[src/rtl/regfile_sb_if.sv]
// Bus bundle between decode/writeback logic and the register file: read ports,
// two write ports, and the load-issue handshake with its scoreboard outputs.
interface regfile_sb_if #(
    parameter int XLEN  = 32,
    parameter int NREGS = 32,
    parameter int NRD   = 2
);
    localparam int AW = $clog2(NREGS);

    logic [NRD*AW-1:0]   rd_addr;
    logic [NRD*XLEN-1:0] rd_data;
    logic [NRD-1:0]      rd_busy;

    logic                wa_en;
    logic [AW-1:0]       wa_addr;
    logic [XLEN-1:0]     wa_data;

    logic                wb_en;
    logic [AW-1:0]       wb_addr;
    logic [XLEN-1:0]     wb_data;

    logic                issue_valid;
    logic [AW-1:0]       issue_rd;
    logic                issue_ready;
    logic [AW:0]         pending_cnt;

    modport master (
        output rd_addr, wa_en, wa_addr, wa_data, wb_en, wb_addr, wb_data,
               issue_valid, issue_rd,
        input  rd_data, rd_busy, issue_ready, pending_cnt
    );

    modport slave (
        input  rd_addr, wa_en, wa_addr, wa_data, wb_en, wb_addr, wb_data,
               issue_valid, issue_rd,
        output rd_data, rd_busy, issue_ready, pending_cnt
    );
endinterface

[src/rtl/regfile_sb.sv]
// Multi-port integer register file with hardwired-zero x0, optional write-to-read
// bypass and a per-register load scoreboard exposed as an issue handshake.
module regfile_sb #(
    parameter int XLEN   = 32,
    parameter int NREGS  = 32,
    parameter int NRD    = 2,
    parameter bit BYPASS = 1'b1
) (
    input  logic        clk,
    input  logic        reset,
    regfile_sb_if.slave bus
);
    localparam int AW = $clog2(NREGS);

    logic [XLEN-1:0]  regs_q [NREGS];
    logic [XLEN-1:0]  regs_d [NREGS];
    logic [NREGS-1:0] pending_q;
    logic [NREGS-1:0] pending_d;
    logic [AW:0]      pending_cnt_q;
    logic [AW:0]      pending_cnt_d;

    logic wa_hit;
    logic wb_hit;
    logic issue_ready;
    logic issue_fire;
    logic cnt_inc;
    logic cnt_dec;

    // Gating with reset keeps bypassed data off the read ports while reset is held.
    assign wa_hit = reset && bus.wa_en && (bus.wa_addr != '0);
    assign wb_hit = reset && bus.wb_en && (bus.wb_addr != '0);

    assign issue_ready = !pending_q[bus.issue_rd] ||
                         (bus.wb_en && (bus.wb_addr == bus.issue_rd));
    assign issue_fire  = reset && bus.issue_valid && issue_ready && (bus.issue_rd != '0);

    // A set and clear of the same register leaves it pending, so it is not a decrement.
    assign cnt_inc = issue_fire && !pending_q[bus.issue_rd];
    assign cnt_dec = wb_hit && pending_q[bus.wb_addr] &&
                     !(issue_fire && (bus.issue_rd == bus.wb_addr));

    always_comb begin
        regs_d    = regs_q;
        pending_d = pending_q;
        if (wa_hit) begin
            regs_d[bus.wa_addr] = bus.wa_data;
        end
        if (wb_hit) begin
            regs_d[bus.wb_addr]    = bus.wb_data;
            pending_d[bus.wb_addr] = 1'b0;
        end
        if (issue_fire) begin
            pending_d[bus.issue_rd] = 1'b1;
        end
        pending_cnt_d = pending_cnt_q + {{AW{1'b0}}, cnt_inc} - {{AW{1'b0}}, cnt_dec};
    end

    always_ff @(posedge clk or negedge reset) begin
        if (!reset) begin
            for (int i = 0; i < NREGS; i++) begin
                regs_q[i] <= '0;
            end
            pending_q     <= '0;
            pending_cnt_q <= '0;
        end else begin
            regs_q        <= regs_d;
            pending_q     <= pending_d;
            pending_cnt_q <= pending_cnt_d;
        end
    end

    assign bus.issue_ready = issue_ready;
    assign bus.pending_cnt = pending_cnt_q;

    for (genvar g = 0; g < NRD; g++) begin : g_rd
        logic [AW-1:0]   addr;
        logic [XLEN-1:0] data;
        logic            wb_match;

        assign addr     = bus.rd_addr[g*AW +: AW];
        assign wb_match = bus.wb_en && (bus.wb_addr == addr);

        // Port B is applied last so it overrides port A on a shared address.
        always_comb begin
            data = regs_q[addr];
            if (BYPASS && wa_hit && (bus.wa_addr == addr)) begin
                data = bus.wa_data;
            end
            if (BYPASS && wb_hit && (bus.wb_addr == addr)) begin
                data = bus.wb_data;
            end
            if (addr == '0) begin
                data = '0;
            end
        end

        assign bus.rd_data[g*XLEN +: XLEN] = data;
        assign bus.rd_busy[g]              = pending_q[addr] && !(BYPASS && wb_match);
    end
endmodule

[src/flat_wrapper.sv]
// flat-port wrapper written by rule: the top's interface ports become plain ports
module regfile_sb_flat 
#(
    parameter int XLEN   = 32,
    parameter int NREGS  = 32,
    parameter int NRD    = 2,
    parameter bit BYPASS = 1'b1
)
  (clk, reset, bus_rd_addr, bus_wa_en, bus_wa_addr, bus_wa_data, bus_wb_en, bus_wb_addr, bus_wb_data, bus_issue_valid, bus_issue_rd, bus_rd_data, bus_rd_busy, bus_issue_ready, bus_pending_cnt);
  regfile_sb_if #(.XLEN(XLEN), .NREGS(NREGS), .NRD(NRD)) bus_i ();
  input  logic clk;
  input  logic reset;
  input wire logic [$bits(bus_i.rd_addr)-1:0] bus_rd_addr;
  input wire logic [$bits(bus_i.wa_en)-1:0] bus_wa_en;
  input wire logic [$bits(bus_i.wa_addr)-1:0] bus_wa_addr;
  input wire logic [$bits(bus_i.wa_data)-1:0] bus_wa_data;
  input wire logic [$bits(bus_i.wb_en)-1:0] bus_wb_en;
  input wire logic [$bits(bus_i.wb_addr)-1:0] bus_wb_addr;
  input wire logic [$bits(bus_i.wb_data)-1:0] bus_wb_data;
  input wire logic [$bits(bus_i.issue_valid)-1:0] bus_issue_valid;
  input wire logic [$bits(bus_i.issue_rd)-1:0] bus_issue_rd;
  output wire logic [$bits(bus_i.rd_data)-1:0] bus_rd_data;
  output wire logic [$bits(bus_i.rd_busy)-1:0] bus_rd_busy;
  output wire logic [$bits(bus_i.issue_ready)-1:0] bus_issue_ready;
  output wire logic [$bits(bus_i.pending_cnt)-1:0] bus_pending_cnt;
  assign bus_i.rd_addr = bus_rd_addr;
  assign bus_i.wa_en = bus_wa_en;
  assign bus_i.wa_addr = bus_wa_addr;
  assign bus_i.wa_data = bus_wa_data;
  assign bus_i.wb_en = bus_wb_en;
  assign bus_i.wb_addr = bus_wb_addr;
  assign bus_i.wb_data = bus_wb_data;
  assign bus_i.issue_valid = bus_issue_valid;
  assign bus_i.issue_rd = bus_issue_rd;
  assign bus_rd_data = bus_i.rd_data;
  assign bus_rd_busy = bus_i.rd_busy;
  assign bus_issue_ready = bus_i.issue_ready;
  assign bus_pending_cnt = bus_i.pending_cnt;
  regfile_sb #(.XLEN(XLEN), .NREGS(NREGS), .NRD(NRD), .BYPASS(BYPASS)) u_core (.clk(clk), .reset(reset), .bus(bus_i));
endmodule
[config.mk]
export PLATFORM = ihp-sg13g2
export DESIGN_NAME = regfile_sb_flat
export DESIGN_NICKNAME = d
export VERILOG_FILES = /design/src/rtl/regfile_sb_if.sv /design/src/rtl/regfile_sb.sv /design/src/flat_wrapper.sv
export SDC_FILE = /design/constraint.sdc
export NUM_CORES = 2
export LEC_CHECK = 0
export BUFFER_PORTS_ARGS = -buffer_cell sg13g2_buf_2
export CORE_MARGIN = 20
export CORE_UTILIZATION = 35
export DETAILED_ROUTE_END_ITERATION = 10
export PLACE_DENSITY = 0.59
export SLEW_MARGIN = 15
export SYNTH_ARGS = -nofsm -noshare
export SYNTH_HDL_FRONTEND = slang
export SYNTH_SLANG_ARGS = --single-unit
[constraint.sdc]
create_clock -name clk -period 1.4 [get_ports clk]
set_input_delay 0.14 -clock clk [delete_from_list [all_inputs] [get_ports clk]]
set_output_delay 0.14 -clock clk [all_outputs]
set_load 0.03 [all_outputs]
* Yosys cells after proc, flatten, opt, wreduce, memory -nomap -nowiden
Index checks and enable logic that the tools add are counted.
** Operators by class
- Add/sub/neg operators :: 2
- Multiplexer cells :: 34
- Reduce and logical (&&, ||, !) cells :: 34
- Eq/ne operators :: 6
- Magnitude comparators :: 12
- Bitwise gates (word level) :: 7
** Operators with widths (count)
- bitwise mux 1024 bit :: 2
- two-way mux 1024 bit :: 2
- two-way mux 32 bit :: 14
- binary-select mux 32 bit (select 5 bit) :: 2
- demux 32 bit (select 5 bit) :: 2
- bitwise AND 32 bit :: 1
- inverter 32 bit :: 1
- OR 32 bit :: 1
- equality test 5 bit :: 6
- >= comparator 6 bit (second input constant) :: 4
- logical AND 1 bit :: 24
- < comparator 5 x 6 -> 1 bit (second input constant) :: 4
- inverter 5 -> 6 bit :: 4
- binary-select mux 1 bit (select 5 bit) :: 4
- nonzero test 5 bit :: 3
- < comparator 6 x 1 -> 1 bit (second input constant) :: 2
- demux 1 bit (select 5 bit) :: 2
- >= comparator 5 x 1 -> 1 bit (second input constant) :: 2
- logical NOT 5 bit :: 2
- adder 6 x 1 -> 6 bit :: 1
- two-way mux 1 bit :: 6
- subtractor 6 x 1 -> 6 bit :: 1
- logical NOT 1 bit :: 4
- logical OR 1 bit :: 1
** Storage, ports and cells
- Output and inout port bits :: 73
- Flip-flop bits (word level) :: 1062
- Bits of input ports :: 94
- Logic and storage cells :: 129

* Depth between registers and ports, before layout
- Depth in word-level cells :: 10
- Depth in mapped cells :: 13
- Mapped depth without buffers :: 8

* Least setup slack after synthesis
OpenSTA, ideal clock, no wires.
- Path kind :: input-to-output
- Start point :: input bus_wa_addr[0]
- End point :: output bus_rd_data[20]
- Data arrival time :: 1.426 ns
- Path buffers :: 4
- Slack :: -0.166 ns
- Stages :: 11
- Required time :: 1.260 ns
- Cells stage by stage :: buf_4 or2_1 buf_8 nor4_1 nand3b_1 buf_4 nor4_2 and3_1 buf_2 a21oi_1 a221oi_1
** Between the ends
- Longest elaborated chain between the ends :: 6
- Elaborated cells on any way between the ends :: 7
- Those cells by class :: 1 x eq/ne; 3 x mux; 3 x reduce/logical
** RTL lines
- start: declaration :: RTL line flat_wrapper.sv:15 : input wire logic [$bits(bus_i.wa_addr)-1:0] bus_wa_addr;
- nonzero test 5 bit :: RTL line regfile_sb.sv:30 : assign wa_hit = reset && bus.wa_en && (bus.wa_addr != '0);
- logical AND 1 bit :: RTL line regfile_sb.sv:30
- logical AND 1 bit (*) :: RTL line regfile_sb.sv:86 : if (BYPASS && wa_hit && (bus.wa_addr == addr)) begin
- two-way mux 32 bit (*) :: RTL line regfile_sb.sv:86
- two-way mux 32 bit (*) :: RTL line regfile_sb.sv:89 : if (BYPASS && wb_hit && (bus.wb_addr == addr)) begin
- two-way mux 32 bit (*) :: RTL line regfile_sb.sv:92 : if (addr == '0) begin
- end: declaration :: RTL line flat_wrapper.sv:22 : output wire logic [$bits(bus_i.rd_data)-1:0] bus_rd_data;
Every way passes the cells marked *; elsewhere a longest branch is shown, timed or not.

* Worst setup path after layout
- Start point :: input bus_rd_addr[7]
- End point :: output bus_rd_data[44]
** Between the ends
- Longest elaborated chain between the ends :: 7
- Elaborated cells on any way between the ends :: 12
- Those cells by class :: 2 x eq/ne; 6 x mux; 1 x bitwise; 3 x reduce/logical
** RTL lines
- start: declaration :: RTL line flat_wrapper.sv:13 : input wire logic [$bits(bus_i.rd_addr)-1:0] bus_rd_addr;
- inverter 5 -> 6 bit (not written as such) :: RTL line regfile_sb.sv:85 : data = regs_q[addr];
- binary-select mux 32 bit (select 5 bit) :: RTL line regfile_sb.sv:85
- two-way mux 32 bit (not written as such) (2 in a row) :: RTL line regfile_sb.sv:85
- two-way mux 32 bit :: RTL line regfile_sb.sv:86
- two-way mux 32 bit :: RTL line regfile_sb.sv:89
- two-way mux 32 bit (*) :: RTL line regfile_sb.sv:92
Every way passes the cells marked *; elsewhere a longest branch is shown, timed or not. The select of a mux whose other input is x is not followed.

==> reports/results.ini <==
[placement]
place_congestion = 0.5557
place_ws_ns = -1.076
port_buffers = 166
place_hpwl_mm = 331.1

[route]
firstDrtPassIters = 5
metal2_length_mm = 195.0
wl_metal3_mm = 197.7
route.metal4.wl_mm = 30.15
post-route-drc-count = 0
initialDrtViolationCount = 5035
vias = 64649
routedWlPerCell_um = 49.63
routed_via_density = 7.570
wirelength_mm = 423.9
detail-route-antenna-nets = 0

[sta]
drv_fanout = 1
timing.final.crit_period_ns = 2.068
finalHoldViolCount = 0
setup_viol = 103
clock_skew_ns = 0.007722
max_slew.worst_pin.slew_ns = 0.4848
grt_setup_unrepaired = true
finalCritPeriodShare_pct = 147.7
layout_setup_ws_ns = -0.6682
slew_violations = 0
slew_headroom_pct = 80.67
fmax_ghz = 0.4835

[setup_path]
critPathArrivalTime_ns = 1.93
path_common_cell = buf_8
crit_path_start_kind = input pin
critical_path_class = in2out
r2r_cells = 11
crit_chain = buf_4 > buf_16 > buf_8 > buf_16 > buf_4 > buf_1 > a22oi_1 > inv_1 > mux4_1 > nor2_2 > nor3_2 > a21oi_2 > o21ai_1 > buf_8 > buf_8
r2r_end = u_core.bus.pending_cnt[4]
critPathRequiredTime_ns = 1.26
critPathMaxFanout = 8
slowest_stage = o21ai_1
r2r_setup_slack_ns = -0.24
startpoint = bus_rd_addr[7]
endpoint = bus_rd_data[44]
cp-end-kind = primary output
reg2reg_from = u_core.pending_q[2]
cpPeakStageDelay_ns = 0.39

[clock_network]
cts_buffers = 178
cts_max_level = 5
clkSinkCount = 1029
cts.root.buffer_cell = buf_16
clkSlewWorstSetupHoldPaths_ns = 0.02
cts_tree = done
cts_buffer_depth = 4
clock_latency_ns = 0.44

[die]
n_tap_cell = 0
die_w_um = 643.5
initial_core_util_pct = 35.38
rows = 158
ios = 167
die-area_um2 = 414100
die_y_um = 643.5
core_um2 = 360400

[yosys]
synth-seq-cells = 1029
synth-main-ff-cell = dfrbpq_1
syn_inst = 6855
synth_nets = 6949
synth.avg_cell_area_um2 = 18.60
ys_warn_count = 1
ys_types = 39
synth_area_um2 = 127500
yosysSeqAreaShare_pct = 39.54

[finish]
most-common-layout-cells = buf_1 (1063), a21oi_1 (950), mux2_1 (892), nor2_1 (728), dfrbpq_1 (667)
drive_above_1_share_pct = 24.21
nFillCells = 20591
nNetsFinal = 8633
register_area_um2 = 51070
area_growth_pct = 25.76
multi_input_area_um2 = 66620
layout_commonest_cell = buf_1

[global_routing]
grt_pass1_vias = 62272
antenna_found_initial = 2
grt_usage_pct = 12.69
grt_pass1_wl_mm = 583.2
grt_max_degree = 17
grt-ovfl-total = 0

[power_and_ir_drop]
power.density_nw_per_um2 = 650.2
ir_drop_v = 0.02124
total_power_mw = 104.2
power_leakage_nw = 13990

[hold_path]
worstHoldPathCells = 3
hold_path_class = in2reg

[status]
failed_checks = fanout limit, setup timing
outcome = finished with violations

[job]
max_cap_violations = 0

## worst min-delay path by stage
stage                                end                      start  slack [ns]
3_5_place_dp   u_core.bus.pending_cnt[5]  u_core.bus.pending_cnt[5]        0.28
4_1_cts             u_core.pending_q[11]            bus_issue_rd[4]      0.0003
6_report              u_core.regs_q[269]            bus_wb_data[13]        0.11
5_1_grt               u_core.regs_q[527]            bus_wa_data[15]        0.02
3_3_place_gp   u_core.bus.pending_cnt[5]  u_core.bus.pending_cnt[5]        0.27
2_1_floorplan  u_core.bus.pending_cnt[0]                      reset        0.24
## metrics by stage
| step | std cells | setup TNS, ns | util (%) | hold WS (ns) | cell area, µm² |
|---|---|---|---|---|---|
| after floorplan | 6855 | -0.8119 | - | 0.2370 | 128400 |
| after global placement | 8189 | -395.45 | 40.99 | 0.2726 | 147700 |
| after detailed placement | 8193 | -410.52 | 41.00 | 0.2795 | 147800 |
| after CTS | 8495 | -32.07 | 44.18 | 0.0003053 | 159200 |
| after global routing | 8540 | -39.42 | 44.49 | 0.02198 | 160300 |
| final | 8540 | -26.40 | 44.49 | 0.1059 | 160300 |
## cells in the mapped netlist (2+ instances only)
| master | number | area [µm²] |
|---|---|---|
| buf_4 | 257 | 3730 |
| buf_1 | 301 | 2185 |
| buf_2 | 308 | 2794 |
| nand2_1 | 464 | 3368 |
| and3_1 | 5 | 63.50 |
| nand2b_1 | 60 | 544.3 |
| dfrbpq_1 | 1029 | 50410 |
| buf_8 | 73 | 1722 |
| a221oi_1 | 64 | 929.0 |
| nand4_1 | 7 | 76.20 |
| nor3_2 | 6 | 97.98 |
| a21oi_2 | 2 | 29.03 |
| inv_1 | 89 | 484.4 |
| nor3_1 | 34 | 308.4 |
| o21ai_1 | 470 | 4264 |
| nand3_1 | 24 | 217.7 |
| xnor2_1 | 21 | 304.8 |
| nor2_1 | 750 | 5443 |
| nor2b_1 | 250 | 2268 |
| and2_1 | 44 | 399.2 |
| mux2_1 | 901 | 16350 |
| buf_16 | 6 | 272.2 |
| xor2_1 | 10 | 145.2 |
| mux4_1 | 535 | 20380 |
| a21o_1 | 3 | 38.10 |
| mux2_2 | 3 | 59.88 |
| nor4_1 | 5 | 54.43 |
| or2_1 | 11 | 99.79 |
| nand3b_1 | 7 | 88.91 |
| a21oi_1 | 1004 | 9108 |
| nand2_2 | 2 | 21.77 |
| a22oi_1 | 100 | 1085 |
| nor2b_2 | 4 | 50.80 |
## power by group
group | switching, mW | internal [mW] | total, mW
clock network | 10.1 | 18.7 | 28.8
registers | 4.05 | 49.7 | 53.8
logic | 9.64 | 12.0 | 21.7
total | 23.8 | 80.4 | 104
## flip-flops by register name, summed over array words and instances (netlist names)
name / count
u_core.bus.pending_cnt: 6
u_core.regs_q: 992
u_core.pending_q: 31
## per-layer routing
layer	part of all wire, %	track usage, %
Metal5	0.24	0.02263
Metal4	7.1	1.279
Metal3	47	21.56
Metal2	46	28.61
## layout make-up
class                   instances  area share, %
multi-input cells            4791          41.55
clock buffers                 180          5.079
repair buffers               2449          21.20
diodes                          1       0.003395
inverters                      90         0.3090
flip-flops and latches       1029          31.85
## logic make-up after synthesis
logic type | Yosys count | synth area share, %
buffers and inverters | 1035 | 8.782
and+or+nand+nor | 1678 | 10.34
DFF | 1029 | 39.54
xor gates and xnor gates | 31 | 0.3530
AOI/OAI and AO/OA | 1643 | 12.12
muxes | 1439 | 28.86
## timing repair
| item | in CTS | in global routing |
|---|---|---|
| endpoints found under the hold margin | 127 | 0 |
| gates resized for setup | 510 | 224 |
| setup endpoints to repair | 89 | 121 |
| setup buffers | 100 | 62 |
| hold buffers | 44 | 0 |
| pin swaps | 155 | 149 |
## worst max-delay path, delay by kind of cell
family	cells	cell delay [ns]
compound gates	3	0.49
mux	1	0.17
buf+inv	9	0.93
simple gates	2	0.16
Power figures use the tool's default switching activity.
